===== src/rtl/cmul_pkg.sv =====
// Shared constants and types for the arbitrated shift-add constant multiplier.
// Build option: CMUL_NEG_EN enables per-request negation of the product.
package cmul_pkg;

  localparam int N_REQ = 4;
  localparam int ID_W  = 2;
  localparam int IN_W  = 16;
  localparam int OUT_W = 24;

  localparam int COEF_0 = 83;
  localparam int COEF_1 = 36;
  localparam int COEF_2 = 64;
  localparam int COEF_3 = 89;

  typedef logic [1:0] coef_sel_t;

  localparam coef_sel_t SEL_83 = 2'd0;
  localparam coef_sel_t SEL_36 = 2'd1;
  localparam coef_sel_t SEL_64 = 2'd2;
  localparam coef_sel_t SEL_89 = 2'd3;

endpackage


===== src/rtl/cmul_shiftadd.sv =====
// Two-stage shift-add constant multiplier: stage 1 forms two partial sums,
// stage 2 adds them and, when CMUL_NEG_EN is defined, optionally negates.
module cmul_shiftadd
  import cmul_pkg::*;
(
  input  logic             clk,
  input  logic             rst,
  input  logic             en,
  input  logic [IN_W-1:0]  op,
  input  coef_sel_t        sel,
  input  logic             neg,
  output logic [OUT_W-1:0] product
);

  logic [OUT_W-1:0] x;
  logic [OUT_W-1:0] hi_next, lo_next;
  logic [OUT_W-1:0] hi_reg, lo_reg;
  logic [OUT_W-1:0] sum;
  logic [OUT_W-1:0] product_next;
  logic [OUT_W-1:0] product_reg;

  assign x = {{(OUT_W-IN_W){1'b0}}, op};

  // 83 = 64+16+2+1, 36 = 32+4, 64 = 64, 89 = 64+16+8+1
  always_comb begin
    hi_next = '0;
    lo_next = '0;
    unique case (sel)
      SEL_83: begin
        hi_next = (x << 6) + (x << 4);
        lo_next = (x << 1) + x;
      end
      SEL_36: begin
        hi_next = x << 5;
        lo_next = x << 2;
      end
      SEL_64: begin
        hi_next = x << 6;
        lo_next = '0;
      end
      SEL_89: begin
        hi_next = (x << 6) + (x << 4);
        lo_next = (x << 3) + x;
      end
      default: begin
        hi_next = '0;
        lo_next = '0;
      end
    endcase
  end

  assign sum = hi_reg + lo_reg;

`ifdef CMUL_NEG_EN
  logic neg_reg;

  always_ff @(posedge clk) begin
    if (rst) begin
      neg_reg <= 1'b0;
    end else if (en) begin
      neg_reg <= neg;
    end
  end

  assign product_next = neg_reg ? (~sum + 1'b1) : sum;
`else
  logic unused_neg;
  assign unused_neg   = neg;
  assign product_next = sum;
`endif

  always_ff @(posedge clk) begin
    if (rst) begin
      hi_reg      <= '0;
      lo_reg      <= '0;
      product_reg <= '0;
    end else if (en) begin
      hi_reg      <= hi_next;
      lo_reg      <= lo_next;
      product_reg <= product_next;
    end
  end

  assign product = product_reg;

endmodule


===== src/rtl/cmul_arb.sv =====
// Four-requester round-robin front end sharing one cmul_shiftadd pipeline.
// Build option: CMUL_NEG_EN (req_neg honoured only when defined).
module cmul_arb
  import cmul_pkg::*;
(
  input  logic                   clk,
  input  logic                   rst,
  input  logic [N_REQ-1:0]       req_valid,
  output logic [N_REQ-1:0]       req_ready,
  input  logic [N_REQ*IN_W-1:0]  req_data,
  input  logic [N_REQ*2-1:0]     req_coef,
  input  logic [N_REQ-1:0]       req_neg,
  output logic                   out_valid,
  input  logic                   out_ready,
  output logic [OUT_W-1:0]       out_data,
  output logic [ID_W-1:0]        out_id
);

  logic [ID_W-1:0] ptr_reg;
  logic            s1_valid_reg;
  logic [ID_W-1:0] s1_id_reg;
  logic            out_valid_reg;
  logic [ID_W-1:0] out_id_reg;

  logic            advance;
  logic            grant_any;
  logic [ID_W-1:0] grant_id;
  logic            hs;

  logic [IN_W-1:0] lane_data [N_REQ];
  coef_sel_t       lane_sel  [N_REQ];

  genvar gi;
  generate
    for (gi = 0; gi < N_REQ; gi++) begin : g_lane
      assign lane_data[gi] = req_data[gi*IN_W +: IN_W];
      assign lane_sel[gi]  = req_coef[gi*2 +: 2];
      assign req_ready[gi] = hs && (grant_id == ID_W'(gi));
    end
  endgenerate

  // Both stages move together; a stalled output freezes the whole pipe.
  assign advance = !out_valid_reg || out_ready;

  // Scan from the farthest offset down so the nearest valid requester wins.
  always_comb begin
    logic [ID_W-1:0] idx;
    grant_any = 1'b0;
    grant_id  = ptr_reg;
    idx       = '0;
    for (int k = N_REQ - 1; k >= 0; k--) begin
      idx = ptr_reg + ID_W'(k);
      if (req_valid[idx]) begin
        grant_any = 1'b1;
        grant_id  = idx;
      end
    end
  end

  assign hs = grant_any && advance && !rst;

  always_ff @(posedge clk) begin
    if (rst) begin
      ptr_reg       <= '0;
      s1_valid_reg  <= 1'b0;
      s1_id_reg     <= '0;
      out_valid_reg <= 1'b0;
      out_id_reg    <= '0;
    end else begin
      if (hs) begin
        ptr_reg <= grant_id + 1'b1;
      end
      if (advance) begin
        s1_valid_reg  <= hs;
        s1_id_reg     <= grant_id;
        out_valid_reg <= s1_valid_reg;
        out_id_reg    <= s1_id_reg;
      end
    end
  end

  cmul_shiftadd u_shiftadd (
    .clk     (clk),
    .rst     (rst),
    .en      (advance),
    .op      (lane_data[grant_id]),
    .sel     (lane_sel[grant_id]),
    .neg     (req_neg[grant_id]),
    .product (out_data)
  );

  assign out_valid = out_valid_reg;
  assign out_id    = out_id_reg;

endmodule


===== config.mk =====
export PLATFORM = asap7
export DESIGN_NAME = cmul_arb
export DESIGN_NICKNAME = d
export VERILOG_FILES = /design/src/rtl/cmul_pkg.sv /design/src/rtl/cmul_shiftadd.sv /design/src/rtl/cmul_arb.sv
export SDC_FILE = /design/constraint.sdc
export NUM_CORES = 1
export LEC_CHECK = 0
export BUFFER_PORTS_ARGS = -buffer_cell BUFx2_ASAP7_75t_R
export CORE_UTILIZATION = 30
export CORNER = TC
export DETAILED_ROUTE_END_ITERATION = 10
export HOLD_SLACK_MARGIN = 3.0
export MAX_ROUTING_LAYER = M5
export PLACE_DENSITY = 0.49
export SLEW_MARGIN = 40
export SYNTH_ARGS = -nofsm -noshare
export SYNTH_HDL_FRONTEND = slang
export SYNTH_SLANG_ARGS = --single-unit

===== constraint.sdc =====
# times in ps, capacitances in fF
create_clock -name clk -period 870 [get_ports clk]
set_input_delay 174 -clock clk [delete_from_list [all_inputs] [get_ports clk]]
set_output_delay 174 -clock clk [all_outputs]
set_load 1 [all_outputs]

==> results.json, run 1 <==
{
  "viasPerCell": 8.21,
  "diodes": 0,
  "nNetsFinal": 1097,
  "syn_area_um2": 118,
  "syn-num-nets": 1048,
  "path_class": "primary input to register",
  "drc": 0,
  "final_common_cell": "BUFx2",
  "final-hold-violation-count": 0,
  "drt_iter0_drc": 318,
  "grt_pass1_wl_um": 4740,
  "cp.arrival_ps": 769,
  "cts_made_buffers": 9,
  "final.period_utilization_pct": 81.5,
  "crit_fanout": 32,
  "postRouteAntennaNets": 0,
  "outcome": "finished, final reports clean",
  "syn_inst": 958,
  "yosysSeqAreaShare_pct": 17.3,
  "dr.pass1.iters": 4,
  "routedWlPerCell_um": 2.72,
  "htreeDepth": 3,
  "core.rowCount": 73,
  "grt_pass1_vias": 8413,
  "cts_tree": "built",
  "yosysTopAreaCell": "DFFHQNx1",
  "layout_common_cells": "BUFx2 (109), OA211x2 (93), INVx1 (75)",
  "endpoint_kind": "register",
  "clk_latency_ps": 66,
  "globalRouteOverflowTotal": 0,
  "fmax_mhz": 1410,
  "yosys.cell_types.count": 50,
  "fin_setup_tns_ps": 0,
  "power.density_nw_per_um2": 6290,
  "cts_setup_buffers": 0,
  "grt_setup_unrepaired": "false",
  "place_hpwl_um": 2340,
  "initial_core_util_pct": 30.3,
  "p_seq_share_pct": 21.5,
  "cts-root-buf": "BUFx4",
  "pwr-share-clk_pct": 9.5,
  "synth.avg_cell_area_um2": 0.123,
  "portBuffers": 109,
  "relSlewSlack_pct": 50.9,
  "wl_um": 3150,
  "ys_ff_latch": 70,
  "period_minus_slack_ps": 709,
  "grt_max_degree": 51,
  "ys_warn_count": 1,
  "placed_cells_incl_taps": 1142,
  "fin_worst_skew_ps": 5.30,
  "required_ps": 930,
  "synthFlopType": "DFFHQNx1",
  "place_congestion": 0.627,
  "synth_area_leaders": "DFFHQNx1 (17%), OA211x2 (9.2%), XNOR2x2 (8.7%), AO21x1 (5.4%), AO221x1 (4.3%)",
  "post_cts_resized": 0,
  "placed_cell_area_um2": 124,
  "power.internal_mw": 0.467,
  "postLayoutCellArea_um2": 126,
  "startpoint_type": "primary input",
  "track_usage_pct": 10.1,
  "pwr-share-comb_pct": 69.0,
  "synth_top_area_share_pct": 17.3,
  "dr_total_vias": 9502,
  "hold_class": "register to register",
  "setup_violations": 0,
  "slew_violations": 0,
  "design.core.area_um2": 391,
  "cts.path.max_buffers": 2,
  "largest_register_ffs": 24,
  "nFillCells": 1894,
  "ir_drop_mv": 1.24,
  "pre_cts_ws_ps": 96.9,
  "pin_count": 114,
  "drive_gt1_share_pct": 48.3,
  "area_delta_synth_final_pct": 6.62,
  "p_sw_mw": 0.327,
  "cts.sinks": 70,
  "synth-async-reset-ratio_pct": 0,
  "die_w_um": 21.9,
  "tightest_slew_ps": 157,
  "die_area_um2": 478,
  "clk_pin_slew_ps": 26,
  "setup_slack_ps": 161,
  "hold_buffers": 0,
  "p_leak_nw": 98.1,
  "die_h_um": 21.9,
  "drv_cap": 0,
  "p_sw_share_pct": 41.1,
  "layout.cells.non_filler": 1158
}
==> logic make-up (layout without fill, tap and decap cells) <==
logic type	Yosys count	count (layout)	synth area share [%]
simple gates	240	240	19.1
compound gates	359	359	37.5
fa+ha+maj	34	34	4.20
buf+inv	162	216	9.24
flops	70	70	17.3
xor+xnor	93	93	12.7
==> critical path, cell delays in order <==
cell and delay (ps):
BUFx2 26, NAND2x2 16, AO21x2 63, OAI21x1 73, AO221x1 68, AND2x2 48
NAND2x1 27, FAx1 30, MAJx2 36, AO221x1 34, AO21x2 37, OR5x1 48
AND4x1 19, AO21x1 22, OA211x2 36
==> worst paths after layout <==
| check | depth (start not counted) | end | from | slack (ps) |
|---|---|---|---|---|
| worst max-delay path | 15 | u_shiftadd.hi_reg[14]$_SDFFE_PP0P_ | req_valid[0] | 161 |
| worst min-delay path | 1 | u_shiftadd.product[23]$_SDFFE_PP0P_ | u_shiftadd.product[23]$_SDFFE_PP0P_ | 52 |
| worst max register to register | 14 | u_shiftadd.hi_reg[14]$_SDFFE_PP0P_ | ptr_reg[0]$_SDFFE_PP0P_ | 200 |
| worst min register to register | 1 | u_shiftadd.product[23]$_SDFFE_PP0P_ | u_shiftadd.product[23]$_SDFFE_PP0P_ | 52 |
==> per-stage QoR <==
| step | util, % | hold slack, ps | total power, mW |
|---|---|---|---|
| 2_1_floorplan | - | 50.2 | 0.666 |
| 3_3_place_gp | 31.8 | 51.9 | 0.721 |
| 3_5_place_dp | 31.8 | 52.5 | 0.723 |
| 4_1_cts | 32.3 | 52.0 | 0.796 |
| 5_1_grt | 32.3 | 54.7 | 0.825 |
| 6_report | 32.3 | 52.0 | 0.794 |
==> synthesized netlist by cell type, types with 10 or more instances <==
cell,n
AND2x2,56
AO211x2,17
AND3x1,22
MAJx2,27
AO21x1,73
BUFx2,51
DFFHQNx1,70
NAND2x1,52
OR2x2,13
AOI21x1,13
AO22x1,21
OR3x1,28
AO32x1,25
AOI211x1,10
AND4x1,24
BUFx3,14
OA211x2,93
NOR2x1,15
OAI21x1,22
INVx1,75
XNOR2x2,64
BUFx6f,13
AO221x1,35
OA21x2,26
XOR2x2,25
==> routing by layer <==
layer	global-route usage, %	up-vias	routed length (um)
M7	-	-	0
M4	1.57	32	214
M3	14.7	455	1430
M6	-	0	0
M2	20.3	5398	1470
M1	-	3617	-
M5	1.07	0	34
==> cell type report <==
| cell class | count | area (um2) | area share (%) |
|---|---|---|---|
| multi-input combinational | 726 | 86.9 | 68.9 |
| sequential | 70 | 20.4 | 16.2 |
| timing repair buffer | 121 | 9.05 | 7.18 |
| tap | 146 | 4.26 | 3.38 |
| inverter | 79 | 3.51 | 2.79 |
| clock buffer | 11 | 1.47 | 1.17 |
| clock inverter | 5 | 0.467 | 0.370 |
==> power by group through the flow <==
stage | combinational [mW] | sequential (mW) | clock, mW
2_1_floorplan | 0.498 | 0.167 | 0
3_3_place_gp | 0.546 | 0.175 | 0
3_5_place_dp | 0.548 | 0.175 | 0
4_1_cts | 0.548 | 0.170 | 0.0771
5_1_grt | 0.572 | 0.173 | 0.0797
6_report | 0.548 | 0.170 | 0.0756
(Power assumes the default switching activity.)
==> inputs of run 2 (changes only) <==
--- a/config.mk
+++ b/config.mk
@@ -11,7 +11,7 @@
 export DETAILED_ROUTE_END_ITERATION = 10
 export HOLD_SLACK_MARGIN = 3.0
 export MAX_ROUTING_LAYER = M5
-export PLACE_DENSITY = 0.49
+export PLACE_DENSITY = 0.5
 export SLEW_MARGIN = 40
 export SYNTH_ARGS = -nofsm -noshare
 export SYNTH_HDL_FRONTEND = slang
==> constraint.sdc (replaced) <==
# times in ps, capacitances in fF
create_clock -name clk -period 640 [get_ports clk]
set_input_delay 128 -clock clk [delete_from_list [all_inputs] [get_ports clk]]
set_output_delay 128 -clock clk [all_outputs]
set_load 1 [all_outputs]
==> run 2 against run 1 <==
Against the previous run:
- global-route usage grew 0.34 points
- sequential share of layout area decreased by 0.98 points
- worst setup slack worse by 150 ps
- combinational power up 47%
- hold slack worse by 0.36 ps
- clock-buffer cell count did not move
==> results.json, run 2 (synthesis results as in run 1) <==
{
  "outcome": "finished, final reports clean",
  "postLayoutCoreUtil_pct": 34.4,
  "clk_latency_ps": 67,
  "globalRouteOverflowTotal": 0,
  "viasPerCell": 7.84,
  "p_total_mw": 1.15,
  "htreeDepth": 3,
  "slowest_delay_ps": 57,
  "place_congestion": 0.653,
  "final-hold-violation-count": 0,
  "wl_um": 3220,
  "cp.arrival_ps": 685,
  "grt_pass1_wl_um": 4910,
  "power.internal_mw": 0.692,
  "slowest_stage": "DFFHQNx1",
  "diodes": 0,
  "dr_total_vias": 9708,
  "p_seq_share_pct": 20.0,
  "slew_violations": 0,
  "startpoint_type": "register",
  "clk_pin_slew_ps": 30,
  "initial_core_util_pct": 30.3,
  "p_sw_share_pct": 39.9,
  "m4WireLength_um": 168,
  "drt_iter0_drc": 273,
  "nNetsFinal": 1177,
  "grt_max_degree": 44,
  "dr.pass1.iters": 4,
  "p_leak_nw": 110,
  "cts_setup_buffers": 0,
  "cp_common_cell": "MAJx2",
  "required_ps": 694,
  "design.core.area_um2": 391,
  "cts_made_buffers": 9,
  "grt_setup_unrepaired": "true",
  "area_delta_synth_final_pct": 13.5,
  "fmax_mhz": 1580,
  "largest_register_ffs": 24,
  "pin_count": 114,
  "drv_cap": 0,
  "die_w_um": 21.9,
  "nFillCells": 1967,
  "setup_slack_ps": 8.89,
  "final_common_cell": "BUFx2",
  "cts.path.max_buffers": 2,
  "pwr-share-comb_pct": 69.7,
  "layout_common_cells": "BUFx2 (109), OA211x2 (93), BUFx3 (82)",
  "postRouteAntennaNets": 0,
  "die_h_um": 21.9,
  "crit_fanout": 3,
  "power.density_nw_per_um2": 8580,
  "post_cts_resized": 0,
  "period_minus_slack_ps": 631,
  "pre_cts_ws_ps": 5.44,
  "track_usage_pct": 10.4,
  "cts-root-buf": "BUFx4",
  "p_sw_mw": 0.460,
  "hold_buffers": 0,
  "setup_violations": 0,
  "grt_pass1_vias": 8784,
  "routed-wl-m3_um": 1480,
  "wl_m2_um": 1530,
  "drc": 0,
  "die_area_um2": 478,
  "cts.sinks": 70,
  "final.period_utilization_pct": 98.6,
  "core.rowCount": 73,
  "crit_chain": "OR2x2, FAx1, MAJx2, MAJx2, MAJx2, AOI21x1, INVx1, FAx1, MAJx2, MAJx2, MAJx2, MAJx2, MAJx2, MAJx2, MAJx2, MAJx2, MAJx2, OR3x1, XNOR2x2, AO22x1",
  "highest_layer": "M5",
  "postLayoutCellArea_um2": 134,
  "place_hpwl_um": 2520,
  "relSlewSlack_pct": 64.0,
  "routedWlPerCell_um": 2.60,
  "fin_worst_skew_ps": 6.11,
  "ir_drop_mv": 1.91,
  "placed_cell_area_um2": 132,
  "drive_gt1_share_pct": 52.1,
  "tightest_slew_ps": 115,
  "portBuffers": 109,
  "pwr-share-clk_pct": 10.3,
  "cts_tree": "built",
  "endpoint_kind": "register",
  "path_class": "register to register",
  "hold_class": "register to register"
}
==> run 2: path summary, 6_finish.rpt <==
check                                       from                             endpoint  slack [ps]  cells past startpoint
max            u_shiftadd.lo_reg[4]$_SDFFE_PP0P_  u_shiftadd.product[22]$_SDFFE_PP0P_           9                     20
min          u_shiftadd.product[23]$_SDFFE_PP0P_  u_shiftadd.product[23]$_SDFFE_PP0P_          52                      1
max reg2reg    u_shiftadd.lo_reg[4]$_SDFFE_PP0P_  u_shiftadd.product[22]$_SDFFE_PP0P_           9                     20
min reg2reg  u_shiftadd.product[23]$_SDFFE_PP0P_  u_shiftadd.product[23]$_SDFFE_PP0P_          52                      1
==> run 2: critical path, delay by kind of cell (launching register included) <==
| kind | cells | cell delay [ps] |
|---|---|---|
| fa+ha+maj | 14 | 413 |
| simple gates | 2 | 63 |
| flops | 1 | 57 |
| compound gates | 2 | 33 |
| xor+xnor | 1 | 32 |
| buf+inv | 1 | 17 |
==> run 2: layout make-up <==
class | count | area, um2 | area share (%)
clock buffer | 11 | 1.79 | 1.34
clock inverter | 5 | 0.729 | 0.543
inverter | 79 | 3.51 | 2.62
multi-input combinational | 726 | 86.9 | 64.8
sequential | 70 | 20.4 | 15.2
tap | 146 | 4.26 | 3.17
timing repair buffer | 201 | 16.6 | 12.4
==> run 2: metal layers <==
metal	vias up	global-route usage [%]
M6	0	-
M1	3775	-
M3	422	15.2
M2	5472	21.2
M7	-	-
M5	0	1.26
M4	39	1.24
==> run 2: power by group through the flow <==
stage	registers (mW)	clock network, mW	logic, mW
floorplan	0.227	0	0.677
global placement	0.237	0	0.798
detailed placement	0.237	0	0.801
CTS	0.231	0.120	0.802
global route	0.234	0.124	0.838
finish	0.231	0.118	0.803
==> run 2: metrics by stage <==
step	cells	TNS [ps]	hold WS, ps
2_1_floorplan	958	-1.40	50.2
3_3_place_gp	1217	0	51.9
3_5_place_dp	1220	0	52.8
4_1_cts	1236	0	52.3
5_1_grt	1238	-24.0	53.5
6_report	1238	0	51.6
==> inputs of run 3 (changes only) <==
--- a/config.mk
+++ b/config.mk
@@ -6,12 +6,13 @@
 export NUM_CORES = 1
 export LEC_CHECK = 0
 export BUFFER_PORTS_ARGS = -buffer_cell BUFx2_ASAP7_75t_R
-export CORE_UTILIZATION = 30
+export CORE_MARGIN = 1.5
+export CORE_UTILIZATION = 50
 export CORNER = TC
 export DETAILED_ROUTE_END_ITERATION = 10
 export HOLD_SLACK_MARGIN = 3.0
 export MAX_ROUTING_LAYER = M5
-export PLACE_DENSITY = 0.5
+export PLACE_DENSITY = 0.75
 export SLEW_MARGIN = 40
 export SYNTH_ARGS = -nofsm -noshare
 export SYNTH_HDL_FRONTEND = slang
==> run 3 against run 2 <==
Against the previous run:
- register-to-register slack worse by 4 ps
- cell count down 6.1%
- via count down 2.3%
- combinational power down 5.1%
- clock power down 9%
- worst setup slack worse by 3.9 ps
- critical endpoint unchanged
- largest power group unchanged
==> results.json, run 3 (synthesis results as in run 1) <==
{
  "outcome": "finished, final reports clean",
  "m4WireLength_um": 306,
  "pwr-share-comb_pct": 69.3,
  "die_w_um": 18.4,
  "initial_core_util_pct": 51.0,
  "hold_start": "u_shiftadd.product[23]$_SDFFE_PP0P_",
  "track_usage_pct": 12.0,
  "grt_pass1_vias": 8520,
  "path_class": "register to register",
  "final.period_utilization_pct": 99.2,
  "dr.pass1.iters": 4,
  "pre_cts_ws_ps": -2.36,
  "highest_layer": "M5",
  "tightest_slew_ps": 179,
  "pin_count": 114,
  "die_area_um2": 338,
  "fin_worst_skew_ps": 6.24,
  "final_common_cell": "BUFx2",
  "design.core.area_um2": 232,
  "grt_setup_unrepaired": "true",
  "layout_common_cells": "BUFx2 (109), OA211x2 (93), INVx1 (74)",
  "drv_cap": 0,
  "routedWlPerCell_um": 2.34,
  "relSlewSlack_pct": 44.2,
  "crit_fanout": 3,
  "setup_violations": 0,
  "p_seq_share_pct": 21.0,
  "r2r_slack_ps": 5,
  "clk_latency_ps": 65,
  "timing.rr.start": "u_shiftadd.hi_reg[4]$_SDFFE_PP0P_",
  "pwr-share-clk_pct": 9.8,
  "power.internal_mw": 0.658,
  "cp.arrival_ps": 687,
  "drc": 0,
  "cts_tree": "built",
  "fmax_mhz": 1570,
  "dr_total_vias": 9487,
  "worstHoldPathCells": 1,
  "wl_um": 2720,
  "place_hpwl_um": 2080,
  "drt_iter0_drc": 217,
  "largest_register_ffs": 24,
  "grt_pass1_wl_um": 4210,
  "cts-root-buf": "BUFx4",
  "routed-wl-m3_um": 1270,
  "power.density_nw_per_um2": 8490,
  "setup_slack_ps": 5.01,
  "p_sw_mw": 0.441,
  "grt_max_degree": 44,
  "diodes": 0,
  "hold_end": "u_shiftadd.product[23]$_SDFFE_PP0P_",
  "endpoint_kind": "register",
  "htreeDepth": 3,
  "final-hold-violation-count": 0,
  "timing.hold.ws_ps": 51.3,
  "portBuffers": 109,
  "viasPerCell": 8.16,
  "p_sw_share_pct": 40.1,
  "required_ps": 692,
  "cts.sinks": 70,
  "wl_m2_um": 1080,
  "period_minus_slack_ps": 635,
  "ff2ff_path_depth": 20,
  "area_delta_synth_final_pct": 9.51,
  "nNetsFinal": 1136,
  "ir_drop_mv": 2.79,
  "cts_made_buffers": 9,
  "p_leak_nw": 104,
  "die_h_um": 18.4,
  "startpoint_type": "register",
  "place_congestion": 0.655,
  "clk_pin_slew_ps": 27,
  "core.rowCount": 56,
  "slew_violations": 0,
  "hold_class": "register to register",
  "drive_gt1_share_pct": 50.3,
  "cts.path.max_buffers": 2,
  "r2r-end": "u_shiftadd.product[22]$_SDFFE_PP0P_",
  "globalRouteOverflowTotal": 0,
  "postRouteAntennaNets": 0
}
run 3: cell count changes in the layout (fill, tap and decap cells not counted):
cell / change
BUFx3: -39
BUFx6f: -2
BUFx10: +1
BUFx24: -1
CKINVDCx6p67: +1
INVx1: -1
INVx2: +1
INVx6: -1
run 3: repair_timing:
item,4_1_cts,5_1_grt
hold buffers,0,0
setup endpoints to repair,0,3
setup buffers,0,2
gates resized for setup,0,1
run 3: area by class of cell:
class                      count  area, um2
clock buffer                  11       1.56
sequential                    70       20.4
timing repair buffer         160       12.9
inverter                      79       3.53
tap                          112       3.27
clock inverter                 5      0.962
fill                        1231        102
multi-input combinational    726       86.9
run 3: stage by stage:
stage	total power [mW]	utilization, %	instances	TNS, ps	cell area (um2)
floorplan	0.905	-	958	-1.40	118
global placement	0.986	54.7	1145	0	127
detailed placement	0.991	54.7	1145	-2.36	127
CTS	1.09	55.8	1161	0	129
global route	1.14	55.9	1163	-24.6	130
finish	1.10	55.9	1163	0	130
run 3: worst max-delay path by stage:
| stage | depth (start not counted) | startpoint | end | slack (ps) |
|---|---|---|---|---|
| finish | 20 | u_shiftadd.hi_reg[4]$_SDFFE_PP0P_ | u_shiftadd.product[22]$_SDFFE_PP0P_ | 5 |
| global route | 20 | u_shiftadd.hi_reg[4]$_SDFFE_PP0P_ | u_shiftadd.product[22]$_SDFFE_PP0P_ | -12 |
| CTS | 20 | u_shiftadd.hi_reg[4]$_SDFFE_PP0P_ | u_shiftadd.product[22]$_SDFFE_PP0P_ | 4 |
| detailed placement | 16 | req_valid[0] | u_shiftadd.lo_reg[15]$_SDFFE_PP0P_ | -2 |
| global placement | 16 | req_valid[0] | u_shiftadd.lo_reg[15]$_SDFFE_PP0P_ | 4 |
| floorplan | 20 | u_shiftadd.lo_reg[4]$_SDFFE_PP0P_ | u_shiftadd.product[22]$_SDFFE_PP0P_ | -1 |
run 3: per-layer routing:
| layer | up-vias | GRT usage [%] |
|---|---|---|
| M5 | 0 | 1.80 |
| M1 | 3696 | - |
| M4 | 59 | 2.83 |
| M2 | 5109 | 22.4 |
| M3 | 623 | 17.8 |
| M6 | 0 | - |
| M7 | - | - |
run 3: worst max-delay path: stages (launching register included):
cell,delay [ps]
DFFHQNx1,57
OR2x2,29
FAx1,27
MAJx2,33
MAJx2,26
MAJx2,26
AOI21x1,14
INVx2,14
FAx1,26
MAJx2,36
MAJx2,30
MAJx2,29
MAJx2,30
MAJx2,29
MAJx2,30
MAJx2,29
MAJx2,32
MAJx2,31
OR3x1,37
XNOR2x2,32
AO22x1,21
run 3: power groups by stage:
stage / registers, mW / clock network, mW / logic (mW)
after global routing: 0.233 / 0.113 / 0.790
after CTS: 0.230 / 0.109 / 0.755
after floorplan: 0.227 / 0 / 0.677
after global placement: 0.236 / 0 / 0.750
after detailed placement: 0.236 / 0 / 0.754
final: 0.231 / 0.107 / 0.762
